Note: the PDK is modified. The flow below ran on ASAP7 with modified .lib files, in which the cells' delays, pin capacitances and power were randomly rescaled. The results are therefore not those of the original ASAP7. The other PDK files (.lef, .gds, wire RC) are unchanged.

--- src/rtl/mux_pkg.sv ---
// -----------------------------------------------------------------------------
// mux_pkg
// Shared constants and types for the N-channel registered multiplexer.
//   MODE_FIXED / MODE_RR : encodings of the 'mode' input
//   DEFAULT_CHANNELS/WIDTH : default parameter values for mux_nx1_rr
//   state_e : occupancy state of the one-entry output register
// -----------------------------------------------------------------------------
package mux_pkg;

    localparam logic MODE_FIXED = 1'b0;
    localparam logic MODE_RR    = 1'b1;

    localparam int DEFAULT_CHANNELS = 4;
    localparam int DEFAULT_WIDTH    = 8;

    // The encoding matches out_valid, so FULL literally means "holds a word".
    typedef enum logic {
        ST_EMPTY = 1'b0,
        ST_FULL  = 1'b1
    } state_e;

endpackage

--- src/rtl/rr_arbiter.sv ---
// -----------------------------------------------------------------------------
// rr_arbiter
// Purely combinational rotating-priority arbiter. It grants the first set
// request found when searching upward from 'ptr', wrapping CHANNELS-1 -> 0.
// CHANNELS does not need to be a power of two.
//   req     : per-channel request
//   ptr     : highest-priority channel index (always < CHANNELS)
//   gnt     : one-hot grant
//   gnt_idx : index of the granted channel (0 when nothing is granted)
//   gnt_any : some channel was granted
// -----------------------------------------------------------------------------
module rr_arbiter #(
    parameter int CHANNELS = 4,
    parameter int SEL_W    = $clog2(CHANNELS)
) (
    input  logic [CHANNELS-1:0] req,
    input  logic [SEL_W-1:0]    ptr,
    output logic [CHANNELS-1:0] gnt,
    output logic [SEL_W-1:0]    gnt_idx,
    output logic                gnt_any
);

    // NOTE: every output of a combinational block gets a default before any
    // conditional assignment; a path that leaves one unassigned infers a latch.
    always_comb begin
        int               idx;
        logic [SEL_W-1:0] idx_s;
        gnt     = '0;
        gnt_idx = '0;
        gnt_any = 1'b0;
        idx     = 0;
        idx_s   = '0;
        for (int k = 0; k < CHANNELS; k++) begin
            // Modulo by subtraction: ptr < CHANNELS, so one wrap is enough.
            idx = int'(ptr) + k;
            if (idx >= CHANNELS) begin
                idx = idx - CHANNELS;
            end
            idx_s = SEL_W'(idx);
            if (!gnt_any && req[idx_s]) begin
                gnt[idx_s] = 1'b1;
                gnt_idx    = idx_s;
                gnt_any    = 1'b1;
            end
        end
    end

endmodule

--- src/rtl/mux_nx1_rr.sv ---
// -----------------------------------------------------------------------------
// mux_nx1_rr
// N-channel, WIDTH-bit registered multiplexer with valid/ready handshakes.
// One channel per cycle is chosen by 'sel' (fixed mode) or by round-robin
// arbitration (RR mode) and captured into a one-entry output register.
//   clk, rst_n          : clock, asynchronous active-low reset
//   mode                : 0 = fixed select, 1 = round-robin
//   sel                 : channel index used in fixed mode
//   in_valid / in_ready : per-channel handshake (at most one in_ready high)
//   in_data             : channel i at bits [i*WIDTH +: WIDTH]
//   out_valid/out_ready : output handshake
//   out_data, out_chan  : registered word and the channel it came from
// -----------------------------------------------------------------------------
module mux_nx1_rr
    import mux_pkg::*;
#(
    parameter  int CHANNELS = DEFAULT_CHANNELS,
    parameter  int WIDTH    = DEFAULT_WIDTH,
    localparam int SEL_W    = $clog2(CHANNELS)
) (
    input  logic                      clk,
    input  logic                      rst_n,
    input  logic                      mode,
    input  logic [SEL_W-1:0]          sel,
    input  logic [CHANNELS-1:0]       in_valid,
    input  logic [CHANNELS*WIDTH-1:0] in_data,
    output logic [CHANNELS-1:0]       in_ready,
    output logic                      out_valid,
    output logic [WIDTH-1:0]          out_data,
    output logic [SEL_W-1:0]          out_chan,
    input  logic                      out_ready
);

    state_e              state, state_next;
    logic [SEL_W-1:0]    ptr;
    logic [CHANNELS-1:0] rr_gnt;
    logic [SEL_W-1:0]    rr_idx;
    logic                rr_any;
    logic [CHANNELS-1:0] grant;
    logic [SEL_W-1:0]    grant_idx;
    logic [WIDTH-1:0]    grant_word;
    logic                free;
    logic                xfer;

    rr_arbiter #(
        .CHANNELS (CHANNELS),
        .SEL_W    (SEL_W)
    ) u_arb (
        .req     (in_valid),
        .ptr     (ptr),
        .gnt     (rr_gnt),
        .gnt_idx (rr_idx),
        .gnt_any (rr_any)
    );

    // Candidate selection. In fixed mode an out-of-range sel (possible when
    // CHANNELS is not a power of two) grants nothing.
    always_comb begin
        grant     = '0;
        grant_idx = '0;
        if (mode == MODE_RR) begin
            grant     = rr_gnt;
            grant_idx = rr_idx;
        end else if (int'(sel) < CHANNELS) begin
            grant[sel] = in_valid[sel];
            grant_idx  = sel;
        end
    end

    // One-hot AND-OR mux; avoids an out-of-range part-select on grant_idx.
    always_comb begin
        grant_word = '0;
        for (int i = 0; i < CHANNELS; i++) begin
            if (grant[i]) begin
                grant_word = in_data[i*WIDTH +: WIDTH];
            end
        end
    end

    assign out_valid = (state == ST_FULL);
    assign free      = ~out_valid | out_ready;
    // in_ready depends only on in_valid through grant, never the reverse.
    assign in_ready  = rst_n ? (grant & {CHANNELS{free}}) : '0;
    assign xfer      = |in_ready;

    always_comb begin
        state_next = state;
        case (state)
            ST_EMPTY: if (xfer) state_next = ST_FULL;
            ST_FULL: begin
                if (xfer)           state_next = ST_FULL;
                else if (out_ready) state_next = ST_EMPTY;
            end
            default:  state_next = ST_EMPTY;
        endcase
    end

    // NOTE: sequential state uses non-blocking assignments so every register
    // samples pre-edge values regardless of statement order.
    always_ff @(posedge clk or negedge rst_n) begin
        if (!rst_n) begin
            state <= ST_EMPTY;
        end else begin
            state <= state_next;
        end
    end

    // NOTE: out_data/out_chan are reset too, so they read 0 after reset
    // instead of stale or unknown values.
    always_ff @(posedge clk or negedge rst_n) begin
        if (!rst_n) begin
            out_data <= '0;
            out_chan <= '0;
            ptr      <= '0;
        end else if (xfer) begin
            out_data <= grant_word;
            out_chan <= grant_idx;
            if (mode == MODE_RR) begin
                ptr <= (grant_idx == SEL_W'(CHANNELS - 1)) ? '0 : grant_idx + 1'b1;
            end
        end
    end

endmodule
--- config.mk ---
export PLATFORM = asap7
export DESIGN_NAME = mux_nx1_rr
export DESIGN_NICKNAME = d
export VERILOG_FILES = /design/src/rtl/mux_pkg.sv /design/src/rtl/rr_arbiter.sv /design/src/rtl/mux_nx1_rr.sv
export SDC_FILE = /design/constraint.sdc
export NUM_CORES = 1
export LEC_CHECK = 0
export BUFFER_PORTS_ARGS = -buffer_cell BUFx2_ASAP7_75t_R
export CORE_MARGIN = 1
export CORE_UTILIZATION = 44
export CORNER = WC
export CTS_BUF_LIST = BUFx8_ASAP7_75t_R
export CTS_CLUSTER_SIZE = 25
export DETAILED_ROUTE_END_ITERATION = 16
export GPL_TIMING_DRIVEN = 0
export HOLD_SLACK_MARGIN = 3.0
export PLACE_DENSITY = 0.72
export SYNTH_ARGS = -nofsm -noshare
export SYNTH_HDL_FRONTEND = slang
export SYNTH_HIERARCHICAL = 1
export SYNTH_MINIMUM_KEEP_SIZE = 0
export SYNTH_SLANG_ARGS = --single-unit
export TNS_END_PERCENT = 10
export WC_NLDM_LIB_FILES = /design/modified/asap7sc7p5t_AO_RVT_SS_nldm_211120.lib /design/modified/asap7sc7p5t_INVBUF_RVT_SS_nldm_220122.lib /design/modified/asap7sc7p5t_OA_RVT_SS_nldm_211120.lib /design/modified/asap7sc7p5t_SIMPLE_RVT_SS_nldm_211120.lib /design/modified/asap7sc7p5t_SEQ_RVT_SS_nldm_220123.lib
--- constraint.sdc ---
# times in ps, capacitances in fF
create_clock -name clk -period 730 [get_ports clk]
set_clock_uncertainty 20 [all_clocks]
set_input_delay 182.5 -clock clk [delete_from_list [all_inputs] [get_ports clk]]
set_output_delay 182.5 -clock clk [all_outputs]
set_load 10 [all_outputs]
--- asap7_excerpts/config.mk ---
# From asap7/config.mk (excerpt)
# The design's config.mk overrides what is set with ?=.
export DONT_USE_CELLS          = *x1p*_ASAP7* *xp*_ASAP7*
export DONT_USE_CELLS          += SDF* ICG*
export MIN_ROUTING_LAYER       ?= M2
export MIN_CLK_ROUTING_LAYER   ?= M4
export MAX_ROUTING_LAYER       ?= M7
--- asap7_excerpts/tech.lef ---
# From asap7/lef/asap7_tech_1x_201209.lef (excerpt)
LAYER M2
  TYPE ROUTING ;
  DIRECTION HORIZONTAL ;
  WIDTH 0.018 ;
  PITCH 0.045 0.036 ;
END M2
LAYER M3
  TYPE ROUTING ;
  DIRECTION VERTICAL ;
  PITCH 0.036 ;
  WIDTH 0.018 ;
END M3
LAYER M4
  TYPE ROUTING ;
  DIRECTION HORIZONTAL ;
  PITCH 0.048 ;
  WIDTH 0.024 ;
END M4
LAYER M5
  TYPE ROUTING ;
  DIRECTION VERTICAL ;
  PITCH 0.048 ;
  WIDTH 0.024 ;
END M5
LAYER M6
  TYPE ROUTING ;
  DIRECTION HORIZONTAL ;
  PITCH 0.064 ;
  WIDTH 0.032 ;
END M6
LAYER M7
  TYPE ROUTING ;
  DIRECTION VERTICAL ;
  PITCH 0.064 ;
  WIDTH 0.032 ;
  TYPE ROUTING ;
  DIRECTION VERTICAL ;
END M7
# From asap7/lef/asap7sc7p5t_28_R_1x_220121a.lef (excerpt)
SITE asap7sc7p5t
  CLASS CORE ;
  SIZE 0.054 BY 0.270 ;
END asap7sc7p5t
--- asap7_excerpts/setRC.tcl ---
# From asap7/setRC.tcl (excerpt)
# kohm/um and fF/um, for estimates until the routed wires are extracted.
set_layer_rc -layer M2 -resistance 4.62311E-02 -capacitance 1.84542E-01
set_layer_rc -layer M3 -resistance 3.63251E-02 -capacitance 1.53955E-01
set_layer_rc -layer M4 -resistance 2.03083E-02 -capacitance 1.89434E-01
set_layer_rc -layer M5 -resistance 1.93005E-02 -capacitance 1.71593E-01
set_layer_rc -layer M6 -resistance 1.18619E-02 -capacitance 1.76146E-01
set_layer_rc -layer M7 -resistance 1.25311E-02 -capacitance 1.47030E-01
set_wire_rc -signal -resistance 3.23151E-02 -capacitance 1.73323E-01
set_wire_rc -clock -resistance 5.13971E-02 -capacitance 1.44549E-01
--- asap7_excerpts/modified/cells.lib ---
/* Modified .lib (not the original ASAP7 values) */
/* Excerpt of the modified library that the flow read. It holds, for a selection of cell families,
   the type with the most instances after synthesis (run 1). It also covers part of the worst setup
   path after layout (run 1). Delay tables are given for some arcs of that path, cut to the rows and
   columns near its slews and loads. Of an arc's conditions, only those that set its delay on the
   path are kept. The other tables are samples, cut to their first index points. Units and nominal
   conditions, the same in each file, are given once. Other cells, attributes and tables are
   omitted. */
/* /design/modified/asap7sc7p5t_AO_RVT_SS_nldm_211120.lib (modified) */
library (asap7sc7p5t_AO_RVT_SS_nldm_211120) {
  delay_model : table_lookup;
  capacitive_load_unit (1,ff);
  leakage_power_unit : "1pW";
  time_unit : "1ps";
  voltage_unit : "1V";
  nom_voltage : 0.63;
  lu_table_template (delay_template_7x7_x1) {
    variable_1 : input_net_transition;
    variable_2 : total_output_net_capacitance;
  }
  power_lut_template (power_template_7x7_x1) {
    variable_1 : input_transition_time;
    variable_2 : total_output_net_capacitance;
  }
  cell (AO21x1_ASAP7_75t_R) {
    area : 0.08748;
    leakage_power () {
      value : 1467.92;
    }
    pin (Y) {
      direction : output;
      function : "(A1 * A2) + (B)";
      max_capacitance : 46.08;
      timing () {
        related_pin : "A1";
        timing_sense : positive_unate;
        timing_type : combinational;
        cell_fall (delay_template_7x7_x1) {
          index_1 ("20, 40");
          index_2 ("0.72, 1.44");
          values ( \
            "25.8028, 29.3102", \
            "30.3536, 33.8829" \
          );
        }
      }
      internal_power () {
        related_pin : "B";
        when : "(!A1 * !A2)";
        rise_power (power_template_7x7_x1) {
          index_1 ("5, 10");
          index_2 ("0.72, 1.44, 2.88");
          values ( \
            "0.0677053, 0.0699263, 0.0716237", \
            "0.0657441, 0.0680511, 0.0699089" \
          );
        }
      }
    }
    pin (A1) {
      direction : input;
      capacitance : 0.710018;
      rise_capacitance : 0.710018;
      fall_capacitance : 0.699743;
    }
    pin (A2) {
      direction : input;
      capacitance : 0.728988;
      rise_capacitance : 0.728659;
      fall_capacitance : 0.728988;
    }
    pin (B) {
      direction : input;
      capacitance : 0.730215;
      rise_capacitance : 0.724971;
      fall_capacitance : 0.730215;
    }
  }
}
/* /design/modified/asap7sc7p5t_INVBUF_RVT_SS_nldm_220122.lib (modified) */
library (asap7sc7p5t_INVBUF_RVT_SS_nldm_211120) {
  lu_table_template (delay_template_7x7_x1) {
    variable_1 : input_net_transition;
    variable_2 : total_output_net_capacitance;
  }
  cell (BUFx2_ASAP7_75t_R) {
    area : 0.0729;
    pin (Y) {
      direction : output;
      function : "A";
      max_capacitance : 92.16;
      timing () {
        related_pin : "A";
        timing_sense : positive_unate;
        timing_type : combinational;
        cell_rise (delay_template_7x7_x1) {
          index_1 ("5, 10");
          index_2 ("5.76, 11.52");
          values ( \
            "32.6733, 48.1793", \
            "34.185, 49.7589" \
          );
        }
      }
    }
    pin (A) {
      direction : input;
      capacitance : 0.602735;
      rise_capacitance : 0.602735;
      fall_capacitance : 0.602586;
    }
  }
  cell (BUFx6f_ASAP7_75t_R) {
    area : 0.1458;
    leakage_power () {
      value : 3224.89;
    }
    pin (Y) {
      direction : output;
      function : "A";
      max_capacitance : 184.32;
    }
    pin (A) {
      direction : input;
      capacitance : 1.3319;
      rise_capacitance : 1.3319;
      fall_capacitance : 1.33044;
    }
  }
  cell (INVx1_ASAP7_75t_R) {
    area : 0.04374;
    leakage_power () {
      value : 332.364;
    }
    pin (Y) {
      direction : output;
      function : "!A";
      max_capacitance : 46.08;
      timing () {
        related_pin : "A";
        timing_sense : negative_unate;
        timing_type : combinational;
        cell_fall (delay_template_7x7_x1) {
          index_1 ("40, 80, 160");
          index_2 ("1.44, 2.88, 5.76");
          values ( \
            "14.3554, 19.4738, 27.9822", \
            "19.6755, 26.857, 37.4198", \
            "26.7606, 36.6564, 51.65" \
          );
        }
      }
    }
    pin (A) {
      direction : input;
      capacitance : 0.532465;
      rise_capacitance : 0.532465;
      fall_capacitance : 0.531863;
    }
  }
}
/* /design/modified/asap7sc7p5t_OA_RVT_SS_nldm_211120.lib (modified) */
library (asap7sc7p5t_OA_RVT_SS_nldm_211120) {
  lu_table_template (delay_template_7x7_x1) {
    variable_1 : input_net_transition;
    variable_2 : total_output_net_capacitance;
  }
  power_lut_template (power_template_7x7_x1) {
    variable_1 : input_transition_time;
    variable_2 : total_output_net_capacitance;
  }
  cell (OA211x2_ASAP7_75t_R) {
    area : 0.11664;
    pin (Y) {
      direction : output;
      function : "(A1 * B * C) + (A2 * B * C)";
      max_capacitance : 92.16;
      timing () {
        related_pin : "B";
        timing_sense : positive_unate;
        timing_type : combinational;
        when : "(A1 * A2 * C)";
        cell_fall (delay_template_7x7_x1) {
          index_1 ("10, 20, 40");
          index_2 ("1.44, 2.88");
          values ( \
            "40.7767, 45.4457", \
            "43.1786, 47.8456", \
            "48.4469, 53.1108" \
          );
        }
      }
    }
    pin (A1) {
      direction : input;
      capacitance : 0.533971;
      rise_capacitance : 0.531064;
      fall_capacitance : 0.533971;
    }
    pin (A2) {
      direction : input;
      capacitance : 0.568056;
      rise_capacitance : 0.568056;
      fall_capacitance : 0.567525;
    }
    pin (B) {
      direction : input;
      capacitance : 0.430632;
      rise_capacitance : 0.430632;
      fall_capacitance : 0.424723;
    }
    pin (C) {
      direction : input;
      capacitance : 0.442684;
      rise_capacitance : 0.442684;
      fall_capacitance : 0.434557;
    }
  }
  cell (OA21x2_ASAP7_75t_R) {
    area : 0.10206;
    leakage_power () {
      value : 2221.16;
    }
    pin (Y) {
      direction : output;
      function : "(A1 * B) + (A2 * B)";
      max_capacitance : 92.16;
      internal_power () {
        related_pin : "B";
        when : "(!A1 * A2)";
        rise_power (power_template_7x7_x1) {
          index_1 ("5, 10, 20");
          index_2 ("1.44, 2.88, 5.76");
          values ( \
            "0.0825924, 0.0862206, 0.089601", \
            "0.0814368, 0.0849372, 0.0883758", \
            "0.079485, 0.0826548, 0.0860886" \
          );
        }
      }
    }
    pin (A1) {
      direction : input;
      capacitance : 0.605346;
      rise_capacitance : 0.599831;
      fall_capacitance : 0.605346;
    }
    pin (A2) {
      direction : input;
      capacitance : 0.64065;
      rise_capacitance : 0.64065;
      fall_capacitance : 0.639731;
    }
    pin (B) {
      direction : input;
      capacitance : 0.627297;
      rise_capacitance : 0.627297;
      fall_capacitance : 0.620145;
    }
  }
}
/* /design/modified/asap7sc7p5t_SIMPLE_RVT_SS_nldm_211120.lib (modified) */
library (asap7sc7p5t_SIMPLE_RVT_SS_nldm_211120) {
  lu_table_template (delay_template_7x7_x1) {
    variable_1 : input_net_transition;
    variable_2 : total_output_net_capacitance;
  }
  cell (AND2x2_ASAP7_75t_R) {
    area : 0.08748;
    leakage_power () {
      value : 1784.18;
    }
    pin (Y) {
      direction : output;
      function : "(A * B)";
      max_capacitance : 92.16;
      timing () {
        related_pin : "B";
        timing_sense : positive_unate;
        timing_type : combinational;
        cell_fall (delay_template_7x7_x1) {
          index_1 ("10, 20, 40, 80, 160");
          index_2 ("1.44, 2.88, 5.76");
          values ( \
            "22.9014, 26.4758, 32.5255", \
            "25.6185, 29.1911, 35.2547", \
            "31.0914, 34.5986, 40.5933", \
            "39.5589, 43.3882, 49.6276", \
            "51.1712, 55.2918, 61.8923" \
          );
        }
      }
    }
    pin (A) {
      direction : input;
      capacitance : 0.474346;
      rise_capacitance : 0.474346;
      fall_capacitance : 0.463383;
    }
    pin (B) {
      direction : input;
      capacitance : 0.519811;
      rise_capacitance : 0.519281;
      fall_capacitance : 0.519811;
    }
  }
  cell (NAND2x1_ASAP7_75t_R) {
    area : 0.08748;
    leakage_power () {
      value : 499.751;
    }
    pin (Y) {
      direction : output;
      function : "(!A) + (!B)";
      max_capacitance : 46.08;
      timing () {
        related_pin : "A";
        timing_sense : negative_unate;
        timing_type : combinational;
        cell_rise (delay_template_7x7_x1) {
          index_1 ("5, 10, 20");
          index_2 ("0.72, 1.44, 2.88");
          values ( \
            "11.0202, 14.5146, 21.3561", \
            "12.2307, 15.7551, 22.625", \
            "14.8352, 18.3382, 25.2083" \
          );
        }
      }
    }
    pin (A) {
      direction : input;
      capacitance : 1.01739;
      rise_capacitance : 1.01739;
      fall_capacitance : 0.981662;
    }
    pin (B) {
      direction : input;
      capacitance : 1.01689;
      rise_capacitance : 1.01679;
      fall_capacitance : 1.01689;
    }
  }
  cell (NOR2x1_ASAP7_75t_R) {
    area : 0.08748;
    leakage_power () {
      value : 1298.43;
    }
    pin (Y) {
      direction : output;
      function : "(!A * !B)";
      max_capacitance : 46.08;
      timing () {
        related_pin : "A";
        timing_sense : negative_unate;
        timing_type : combinational;
        cell_rise (delay_template_7x7_x1) {
          index_1 ("5, 10");
          index_2 ("0.72, 1.44");
          values ( \
            "14.363, 19.1526", \
            "16.0441, 20.8692" \
          );
        }
      }
    }
    pin (A) {
      direction : input;
      capacitance : 1.10004;
      rise_capacitance : 1.06832;
      fall_capacitance : 1.10004;
    }
    pin (B) {
      direction : input;
      capacitance : 1.11812;
      rise_capacitance : 1.11812;
      fall_capacitance : 1.1161;
    }
  }
  cell (OR3x1_ASAP7_75t_R) {
    area : 0.08748;
    leakage_power () {
      value : 793.148;
    }
    pin (Y) {
      direction : output;
      function : "(A) + (B) + (C)";
      max_capacitance : 46.08;
      timing () {
        related_pin : "A";
        timing_sense : positive_unate;
        timing_type : combinational;
        cell_rise (delay_template_7x7_x1) {
          index_1 ("5, 10");
          index_2 ("0.72, 1.44, 2.88");
          values ( \
            "21.7534, 27.2643, 37.8244", \
            "23.7255, 29.2635, 39.8733" \
          );
        }
      }
    }
    pin (A) {
      direction : input;
      capacitance : 0.527212;
      rise_capacitance : 0.527212;
      fall_capacitance : 0.526501;
    }
    pin (B) {
      direction : input;
      capacitance : 0.490467;
      rise_capacitance : 0.484137;
      fall_capacitance : 0.490467;
    }
    pin (C) {
      direction : input;
      capacitance : 0.490967;
      rise_capacitance : 0.48239;
      fall_capacitance : 0.490967;
    }
  }
  cell (TIEHIx1_ASAP7_75t_R) {
    area : 0.04374;
    leakage_power () {
      value : 0.733538;
    }
    pin (H) {
      direction : output;
      function : "1";
    }
  }
  cell (XNOR2x2_ASAP7_75t_R) {
    area : 0.16038;
    leakage_power () {
      value : 2787.97;
    }
    pin (Y) {
      direction : output;
      function : "(A * B) + (!A * !B)";
      max_capacitance : 92.16;
      timing () {
        related_pin : "A";
        timing_sense : positive_unate;
        timing_type : combinational;
        when : "B";
        cell_rise (delay_template_7x7_x1) {
          index_1 ("5, 10");
          index_2 ("1.44, 2.88");
          values ( \
            "36.4153, 43.1357", \
            "37.9265, 44.6494" \
          );
        }
      }
    }
    pin (A) {
      direction : input;
      capacitance : 1.21796;
      rise_capacitance : 1.21686;
      fall_capacitance : 1.21796;
    }
    pin (B) {
      direction : input;
      capacitance : 1.15937;
      rise_capacitance : 1.15937;
      fall_capacitance : 1.04442;
    }
  }
}
/* /design/modified/asap7sc7p5t_SEQ_RVT_SS_nldm_220123.lib (modified) */
library (asap7sc7p5t_SEQ_RVT_SS_nldm_220123) {
  lu_table_template (delay_template_7x7) {
    variable_1 : input_net_transition;
    variable_2 : total_output_net_capacitance;
  }
  power_lut_template (passive_power_template_7x1) {
    variable_1 : input_transition_time;
  }
  cell (DFFASRHQNx1_ASAP7_75t_R) {
    area : 0.37908;
    leakage_power () {
      value : 1801.98;
    }
    pin (QN) {
      direction : output;
      function : "IQN";
      max_capacitance : 46.08;
      timing () {
        related_pin : "CLK";
        timing_sense : non_unate;
        timing_type : rising_edge;
        cell_rise (delay_template_7x7) {
          index_1 ("5, 10");
          index_2 ("0.72, 1.44");
          values ( \
            "44.4925, 49.2897", \
            "45.5793, 50.3852" \
          );
        }
      }
    }
    pin (CLK) {
      direction : input;
      capacitance : 0.442662;
      rise_capacitance : 0.442662;
      fall_capacitance : 0.442064;
      internal_power () {
        when : "(!D * !RESETN * !SETN * !QN)";
        rise_power (passive_power_template_7x1) {
          index_1 ("5, 10, 20");
          values ( \
            "0.227127, 0.225445, 0.22278" \
          );
        }
      }
    }
    pin (D) {
      direction : input;
      capacitance : 0.538367;
      rise_capacitance : 0.538367;
      fall_capacitance : 0.532127;
    }
    pin (RESETN) {
      direction : input;
      capacitance : 0.718106;
      rise_capacitance : 0.718106;
      fall_capacitance : 0.715087;
    }
    pin (SETN) {
      direction : input;
      capacitance : 1.04694;
      rise_capacitance : 1.04694;
      fall_capacitance : 1.04642;
    }
    ff (IQN,IQNN) {
      clear : "!SETN";
      clocked_on : "CLK";
      next_state : "!D";
      preset : "!RESETN";
    }
  }
}
# results with the modified .lib
The excerpt's cells in the synthesized netlist (run 1)
{"cell_type": "OA21x2", "count": 29, "area_um2": 2.960}
{"cell_type": "INVx1", "count": 21, "area_um2": 0.919}
{"cell_type": "AO21x1", "count": 19, "area_um2": 1.662}
{"cell_type": "AND2x2", "count": 17, "area_um2": 1.487}
{"cell_type": "DFFASRHQNx1", "count": 13, "area_um2": 4.928}
{"cell_type": "OR3x1", "count": 9, "area_um2": 0.787}
{"cell_type": "OA211x2", "count": 4, "area_um2": 0.467}
{"cell_type": "NAND2x1", "count": 4, "area_um2": 0.350}
{"cell_type": "BUFx6f", "count": 2, "area_um2": 0.292}
{"cell_type": "BUFx2", "count": 2, "area_um2": 0.146}
{"cell_type": "XNOR2x2", "count": 1, "area_um2": 0.160}
{"cell_type": "NOR2x1", "count": 1, "area_um2": 0.087}
{"cell_type": "TIEHIx1", "count": 1, "area_um2": 0.044}
{"cell_type": "types not in the excerpt (20)", "count": 52, "area_um2": 7.392}
{"cell_type": "total", "count": 175, "area_um2": 21.680}

Slew, load and delay along the final worst setup path (run 1)
With extracted wires. A load is pins plus wire; the timer also models wire resistance, so a delay can differ from the table's value at that load.
{"block": "layout_launch", "kind": "input to output", "input_arrival_ps": 182.5}
{"cell_type": "BUFx2", "pins": "A to Y", "edge_in_out": "rise to rise", "input_wire_delay_ps": 0.0, "input_transition_ps": 0.2, "fanout": 8, "output_load_fF": 7.62, "arc_delay_ps": 36.0, "t_out_ps": 218.5}
{"cell_type": "INVx1", "pins": "A to Y", "edge_in_out": "rise to fall", "input_wire_delay_ps": 0.2, "input_transition_ps": 51.2, "fanout": 4, "output_load_fF": 2.81, "arc_delay_ps": 21.2, "t_out_ps": 239.9}
{"cell_type": "AO21x1", "pins": "A1 to Y", "edge_in_out": "fall to fall", "input_wire_delay_ps": 0.2, "input_transition_ps": 24.1, "fanout": 1, "output_load_fF": 0.59, "arc_delay_ps": 26.1, "t_out_ps": 266.2}
{"cell_type": "OA211x2", "pins": "B to Y", "edge_in_out": "fall to fall", "input_wire_delay_ps": 0.1, "input_transition_ps": 10.7, "fanout": 1, "output_load_fF": 0.61, "arc_delay_ps": 38.2, "t_out_ps": 304.5}
{"cell_type": "AND2x2", "pins": "B to Y", "edge_in_out": "fall to fall", "input_wire_delay_ps": 0.0, "input_transition_ps": 15.0, "fanout": 2, "output_load_fF": 2.35, "arc_delay_ps": 26.4, "t_out_ps": 331.0}
{"cell_type": "AO21x1", "pins": "B to Y", "edge_in_out": "fall to fall", "input_wire_delay_ps": 0.2, "input_transition_ps": 15.4, "fanout": 10, "output_load_fF": 7.12, "arc_delay_ps": 50.5, "t_out_ps": 381.6}
{"cell_type": "AND2x2", "pins": "B to Y", "edge_in_out": "fall to fall", "input_wire_delay_ps": 1.5, "input_transition_ps": 62.6, "fanout": 1, "output_load_fF": 0.69, "arc_delay_ps": 34.0, "t_out_ps": 417.0}
{"cell_type": "BUFx2", "pins": "A to Y", "edge_in_out": "fall to fall", "input_wire_delay_ps": 0.0, "input_transition_ps": 10.1, "fanout": 1, "output_load_fF": 10.15, "arc_delay_ps": 43.3, "t_out_ps": 460.4}
{"block": "layout_path_end", "arrival_ps": 461.4, "t_required_ps": 527.5, "path_slack_ps": 66.1}

# results with the modified .lib
==> results of run 1 <==
-- layout make-up --
cell class              instances  area (sq um)
repair buffers                 56          4.08
fillers                       279          18.8
clock buffers                   3         0.525
flip-flops and latches         13          4.93
well taps                      50          1.46
inverters                      24          1.09
clock inverters                 1        0.0437
plain buffers                   8         0.991
multi-input cells             128          14.5
tie cells                      13         0.569
-- worst paths after layout --
path	startpoint	endpoint
min in group asynchronous	rst_n	out_valid
max reg2reg	ptr[1]	out_data[5]
min	ptr[1]	ptr[1]
min reg2reg	ptr[1]	ptr[1]
max in group asynchronous	rst_n	out_data[4]
max	in_valid[2]	in_ready[3]
-- metrics by stage --
step	area [sq um]	power (mW)	setup WS [ps]
5_1_grt	28.2	0.162	58.7
3_3_place_gp	27.6	0.139	70.0
2_1_floorplan	22.1	0.121	149
4_1_cts	28.2	0.157	68.6
3_5_place_dp	27.6	0.140	68.4
6_report	28.2	0.156	66.1
-- routing by layer --
layer | part of all wire | track usage
M5 | 0.058 | 0.0229
M4 | 0.095 | 0.0234
M6 | 0 | 0
M3 | 0.49 | 0.157
M7 | 0 | 0
M2 | 0.35 | 0.161
-- power by group through the flow --
stage	combinational, mW	clock (mW)	sequential, mW
after floorplan	0.0858	0	0.0350
after detailed placement	0.105	0	0.0356
after CTS	0.105	0.0170	0.0352
final	0.104	0.0169	0.0351
after global placement	0.104	0	0.0354
after global routing	0.109	0.0173	0.0355
-- sequential cells by signal, indices dropped and copies added, names as in the netlist --
signal	count
out_chan	2
out_valid	1
ptr	2
out_data	8
-- critical path: cells and delay by family --
kind / cells / cell delay, ps
compound gates: 3 / 115
buf+inv: 3 / 101
simple gates: 2 / 60
==> results_dict.tcl, run 1 <==
set metrics [dict create \
    hold_buffers 0 \
    power_frac_clock 0.108 \
    crit_chain "BUFx2 -> INVx1 -> AO21x1 -> OA211x2 -> AND2x2 -> AO21x1 -> AND2x2 -> BUFx2" \
    first_pass_iters 2 \
    cts_resized 0 \
    combPwrFrac 0.667 \
    final_cell_mix "BUFx2, OA21x2, INVx1" \
    clock-root-buffer "BUFx8" \
    drv_slew 0 \
    wl_m3_um 238 \
    synth_area_per_cell_sq_um 0.124 \
    hpwl_um 394 \
    cp_slowest_cell "AO21x1" \
    cpPeakStageDelay_ps 50 \
    period_needed_ps 664 \
    hold_viol_final 0 \
    whs_ps 32.6 \
    hold_class "flop to flop" \
    reg2reg_slack_ps 250 \
    gp_congestion 0.505 \
    finalNetCount 289 \
    sw_frac_of_total 0.500 \
    status "complete, no violations" \
    drc_errors 0 \
    ioPinCount 57 \
    setup_viol 0 \
    grt_max_degree 16 \
    power.internal_mw 0.0781 \
    viasPerCell 6.40 \
    cts_tree "done" \
    coreArea_sq_um 47.0 \
    drt-total-wl_um 486 \
    grt_usage 0.0752 \
    drt-m2-wl_um 172 \
    fmax_ghz 1.51 \
    grt_pass1_vias 1883 \
    cts_setup_buffers 0 \
    tightest_slew_ps 88.6 \
    fin_util 0.600 \
    port_buffers 56 \
    drtIter0Drc 3 \
    wire_per_inst_um 1.64 \
    power_switching_mw 0.0782 \
    final_cells 296 \
    die_w_um 9 \
    die_h_um 9 \
    placementRows 25 \
    crit_required_ps 528 \
    num_vias 1894 \
    syn_area_sq_um 21.6 \
    grt_first_pass_wirelength_um 795 \
    relSlewSlack 0.723 \
    yosysWarnings 33 \
    syn_to_final_growth_pct 30.8 \
    pwr_density_cell_nw_per_um2 5550 \
    start_kind "primary input" \
    cts_sinks 13 \
    layout_commonest_cell "BUFx2" \
    endpoint_kind "output pin" \
    numCtsBuffers 3 \
    cts_htree_levels 1 \
    seqPwrFrac 0.225 \
    cp_max_fo 10 \
    hold_depth 1 \
    clockBufferDepth 2 \
    initial_utilization 0.459 \
    final_antenna_net_count 0 \
    clkTransAtPathRegs_ps 15 \
    peakVddDrop_v 0.00114 \
    grt_setup_unrepaired "false" \
    arrival_ps 461 \
    grt.overflow.total 0 \
    finalSetupTns_ps 0 \
    wl_m4_um 46 \
    power.leakage_nw 216 \
    netlist_instances 174 \
    crit_type "primary input to output pin" \
    reg2reg_depth 11 \
    clk_latency_ps 50 \
    post-route-period-util 0.909 \
    dp.cells 292 \
    drv_cap 0 \
    drive_gt1_frac 0.561 \
    antennaDiodeCount 0 \
    die-area_sq_um 81.0 \
]
No activity file was read; power rests on OpenSTA's default activity.
==> run 2: changes to the inputs <==
CORE_MARGIN = 1.2   (was 1)
GPL_TIMING_DRIVEN = 1   (was 0)
SKIP_LAST_GASP = 1   (was unset)
# results with the modified .lib
==> run 2 against run 1 <==
Effect of this change: critical path depth did not move; worst hold slack improved by 0.58 ps; die area rose by 9.1%; via count barely moved; final cell count fell by 2.0%; maximum frequency rose by 0.70%; total power fell by 1.8%; largest cell class unchanged.
==> results_dict.tcl, run 2 (same netlist as run 1, synthesis figures left out) <==
set metrics [dict create \
    gp_congestion 0.521 \
    setup_viol 0 \
    drt-total-wl_um 497 \
    clockBufferDepth 2 \
    hold_depth 1 \
    power.internal_mw 0.0758 \
    power_frac_clock 0.111 \
    pwr_density_cell_nw_per_um2 5610 \
    crit_type "primary input to output pin" \
    seqPwrFrac 0.229 \
    wl_m3_um 228 \
    drive_gt1_frac 0.550 \
    drc_errors 0 \
    reg_top3 "out_data x8, out_chan x2, ptr x2" \
    reg2reg_depth 10 \
    grt_setup_unrepaired "false" \
    grt_max_degree 18 \
    die_h_um 9.40 \
    cts_sinks 13 \
    placementRows 25 \
    port_buffers 56 \
    period_needed_ps 659 \
    syn_to_final_growth_pct 26.8 \
    sw_frac_of_total 0.505 \
    wire_per_inst_um 1.71 \
    combPwrFrac 0.660 \
    numCtsBuffers 3 \
    reg2reg_slack_ps 227 \
    clock-root-buffer "BUFx8" \
    clk_latency_ps 50 \
    wl_m4_um 45 \
    drv_cap 0 \
    cp_slowest_cell "AO21x1" \
    crit_chain "BUFx2 -> INVx1 -> AO21x1 -> OA211x2 -> AND2x2 -> AO21x1 -> AND2x2 -> BUFx2" \
    r2r-end "out_data[5]" \
    post-route-period-util 0.903 \
    start_kind "primary input" \
    peakVddDrop_v 0.00133 \
    first_pass_iters 2 \
    die_w_um 9.40 \
    num_vias 1893 \
    initial_utilization 0.462 \
    fmax_ghz 1.52 \
    coreArea_sq_um 46.7 \
    path_buf_inv 3 \
    grt.overflow.total 0 \
    whs_ps 33.2 \
    layout_commonest_cell "BUFx2" \
    final_antenna_net_count 0 \
    finalSetupTns_ps 0 \
    status "complete, no violations" \
    power.leakage_nw 206 \
    crit_family "compound AO/OA/AOI/OAI gates" \
    cts_tree "done" \
    arrival_ps 457 \
    drv_slew 0 \
    hold_class "flop to flop" \
    finalNetCount 283 \
    tightest_slew_ps 117 \
    drtIter0Drc 34 \
    final_cell_mix "BUFx2, OA21x2, INVx1" \
    antennaDiodeCount 0 \
    cts_resized 0 \
    drt-m2-wl_um 190 \
    power_switching_mw 0.0776 \
    largest-register "out_data" \
    cts_htree_levels 1 \
    hpwl_um 397 \
    grt_first_pass_wirelength_um 800 \
    viasPerCell 6.53 \
    die-area_sq_um 88.4 \
    ioPinCount 57 \
    r2r-start "ptr[1]" \
    relSlewSlack 0.636 \
    endpoint_kind "output pin" \
    cp_max_fo 10 \
    fill_cells 280 \
    min_to "ptr[1]" \
    grt_pass1_vias 1811 \
    cpPeakStageDelay_ps 49 \
    hold_start "ptr[1]" \
    cts_setup_buffers 0 \
    largest_reg_flops 8 \
    hold_viol_final 0 \
    clkTransAtPathRegs_ps 15 \
    grt_usage 0.0681 \
    hold_buffers 0 \
    crit_required_ps 528 \
]
[run 2: cell count changes in the layout (fill, tap and decap cells not counted)]
cell	before	now
BUFx12f	1	0
BUFx3	2	0
BUFx4f	1	0
BUFx6f	2	0
[run 2: worst max-delay path by stage]
stage | slack [ps] | depth (start not counted) | end | startpoint
2_1_floorplan | 149 | 6 | in_ready[3] | in_valid[1]
3_3_place_gp | 75 | 8 | in_ready[3] | in_valid[2]
3_5_place_dp | 72 | 8 | in_ready[3] | in_valid[2]
4_1_cts | 72 | 8 | in_ready[3] | in_valid[2]
5_1_grt | 61 | 8 | in_ready[3] | in_valid[2]
6_report | 71 | 8 | in_ready[3] | in_valid[2]
[run 2: area by class of cell]
class,count,area [sq um],share of cell area
tie,13,0.569,0.0208
inverter,24,1.09,0.0400
multi-input combinational,128,14.5,0.530
clock buffer,3,0.525,0.0192
clock inverter,1,0.0437,0.00160
tap,50,1.46,0.0533
sequential,13,4.93,0.180
timing repair buffer,58,4.23,0.155
[run 2: routing by layer]
layer  up-vias  GRT usage  part of all wire
M1         750          -                 -
M5           2     0.0299             0.064
M2        1005      0.154              0.38
M7           -          0                 0
M3         104      0.126              0.46
M4          32     0.0222             0.091
M6           0          0                 0
[run 2: per-stage QoR]
| step | utilization | power, mW | area [sq um] | setup WS [ps] | cells |
|---|---|---|---|---|---|
| after CTS | 0.586 | 0.154 | 27.4 | 72.2 | 290 |
| after detailed placement | 0.574 | 0.137 | 26.8 | 72.4 | 286 |
| after floorplan | - | 0.121 | 22.1 | 149 | 186 |
| after global routing | 0.586 | 0.159 | 27.4 | 61.2 | 290 |
| final | 0.586 | 0.154 | 27.4 | 70.7 | 290 |
| after global placement | 0.574 | 0.137 | 26.8 | 75.2 | 286 |
[run 2: worst register-to-register path, delay by kind of cell (launching register included)]
kind                   cells  stage delay (ps)
AOI/OAI and AO/OA          5              158
buffers and inverters      3              130
and+or+nand+nor            2              130
DFF                        1               60
[run 2: power by group through the flow]
stage | registers, mW | logic (mW) | clock network [mW]
CTS | 0.0352 | 0.102 | 0.0172
detailed placement | 0.0354 | 0.102 | 0
global placement | 0.0353 | 0.102 | 0
global route | 0.0356 | 0.106 | 0.0179
finish | 0.0351 | 0.101 | 0.0171
floorplan | 0.0350 | 0.0858 | 0
==> run 3: changes to the inputs <==
CTS_BUF_LIST = unset   (was BUFx8_ASAP7_75t_R)
# results with the modified .lib
==> run 3 against run 2 <==
Effect of this change: final cell count is the same; design area shrank 1.1%; clock power shrank 47%; critical endpoint unchanged; largest cell class unchanged; largest power group unchanged.
==> results_dict.tcl, run 3 (same netlist as run 1, synthesis figures left out) <==
set metrics [dict create \
    status "complete, no violations" \
    cts_htree_levels 1 \
    cts_resized 0 \
    grt_max_degree 18 \
    hpwl_um 397 \
    port_buffers 56 \
    cts_setup_buffers 0 \
    ioPinCount 57 \
    largest-register "out_data" \
    cts_tree "done" \
    viasPerCell 6.64 \
    gp_congestion 0.521 \
    clock-root-buffer "BUFx2" \
    final_antenna_net_count 0 \
    arrival_ps 457 \
    hold_buffers 0 \
    r2r-end "out_data[5]" \
    grt_setup_unrepaired "false" \
    wire_per_inst_um 1.71 \
    regArea_sq_um 4.93 \
    drive_gt1_frac 0.550 \
    relSlewSlack 0.633 \
    layout_commonest_cell "BUFx2" \
    crit_required_ps 528 \
    crit_chain "BUFx2 -> INVx1 -> AO21x1 -> OA211x2 -> AND2x2 -> AO21x1 -> AND2x2 -> BUFx2" \
    place_ws_ps 72.4 \
    cp_max_fo 10 \
    cp-startpoint "in_valid[2]" \
    grt_usage 0.0675 \
    drt-m2-wl_um 193 \
    drv_cap 0 \
    fill_cells 284 \
    setup_viol 0 \
    setup_slack_ps 70.6 \
    r2r-start "ptr[1]" \
    coreArea_sq_um 46.7 \
    die-area_sq_um 88.4 \
    first_pass_iters 2 \
    num_vias 1926 \
    grt_first_pass_wirelength_um 796 \
    drv_slew 0 \
    placementRows 25 \
    post-route-period-util 0.903 \
    hold_class "flop to flop" \
    drtIter0Drc 46 \
    clk_latency_ps 50 \
    wl_m3_um 226 \
    largest_reg_flops 8 \
    pwr_density_cell_nw_per_um2 5370 \
    cts_sinks 13 \
    cpPeakStageDelay_ps 49 \
    finalSetupTns_ps 0 \
    wl_m4_um 43 \
    grt_pass1_vias 1787 \
    endpoint_kind "output pin" \
    grt.overflow.total 0 \
    initial_utilization 0.462 \
    peakVddDrop_v 0.00100 \
    multi_input_area_sq_um 14.5 \
    antennaDiodeCount 0 \
    die_w_um 9.40 \
    crit_type "primary input to output pin" \
    syn_to_final_growth_pct 25.4 \
    crit_end "in_ready[3]" \
    drt-total-wl_um 497 \
    start_kind "primary input" \
    reg2reg_slack_ps 226 \
    die_h_um 9.40 \
    numCtsBuffers 3 \
    clkTransAtPathRegs_ps 30 \
    finalNetCount 283 \
    final_cell_mix "BUFx2, OA21x2, INVx1" \
    power.leakage_nw 202 \
    final_cells 290 \
    dp.cells 286 \
    fin_util 0.580 \
    reg_top3 "out_data x8, out_chan x2, ptr x2" \
    drc_errors 0 \
    reg2reg_depth 10 \
    cp_slowest_cell "AO21x1" \
    period_needed_ps 659 \
    clockBufferDepth 2 \
    fmax_ghz 1.52 \
    tightest_slew_ps 117 \
    hold_viol_final 0 \
]
-- run 3: layout make-up --
| cell class | instances | area share |
|---|---|---|
| Timing Repair Buffer | 58 | 0.156 |
| Sequential cell | 13 | 0.182 |
| Tie cell | 13 | 0.0210 |
| Clock inverter | 1 | 0.00162 |
| Tap cell | 50 | 0.0539 |
| Inverter | 24 | 0.0404 |
| Multi-Input combinational cell | 128 | 0.536 |
| Clock buffer | 3 | 0.00809 |
-- run 3: worst min-delay path by stage --
stage | from | to | slack (ps) | depth (start not counted)
after floorplan | ptr[0] | ptr[0] | 30 | 1
after CTS | ptr[0] | ptr[0] | 33 | 1
after global placement | ptr[0] | ptr[0] | 32 | 1
final | ptr[1] | ptr[1] | 32 | 1
after global routing | ptr[0] | ptr[0] | 35 | 1
after detailed placement | ptr[0] | ptr[0] | 33 | 1
-- run 3: routing by layer --
layer  vias to the layer above  global-route usage
M4                          32              0.0194
M3                         110               0.126
M7                           -                   0
M6                           0                   0
M1                         750                   -
M2                        1032               0.154
M5                           2              0.0299
-- run 3: power by group --
| part | leakage, nW | internal [mW] | switching [mW] | total [mW] |
|---|---|---|---|---|
| sequential | 15.0 | 0.0315 | 0.00340 | 0.0349 |
| clock | 1.78 | 0.00357 | 0.00541 | 0.00898 |
| combinational | 185 | 0.0328 | 0.0685 | 0.101 |
| total | 202 | 0.0678 | 0.0773 | 0.145 |
-- run 3: per-stage QoR --
stage / area (sq um) / total power, mW / hold WS [ps]
after floorplan: 22.1 / 0.121 / 30.0
after global placement: 26.8 / 0.137 / 32.1
after detailed placement: 26.8 / 0.137 / 32.6
after CTS: 27.0 / 0.146 / 32.8
after global routing: 27.0 / 0.151 / 35.4
final: 27.0 / 0.145 / 32.5
-- run 3: worst max-delay path, delay by kind of cell --
family | cells | cell delay [ps]
buf+inv | 3 | 98
compound gates | 3 | 113
simple gates | 2 | 60
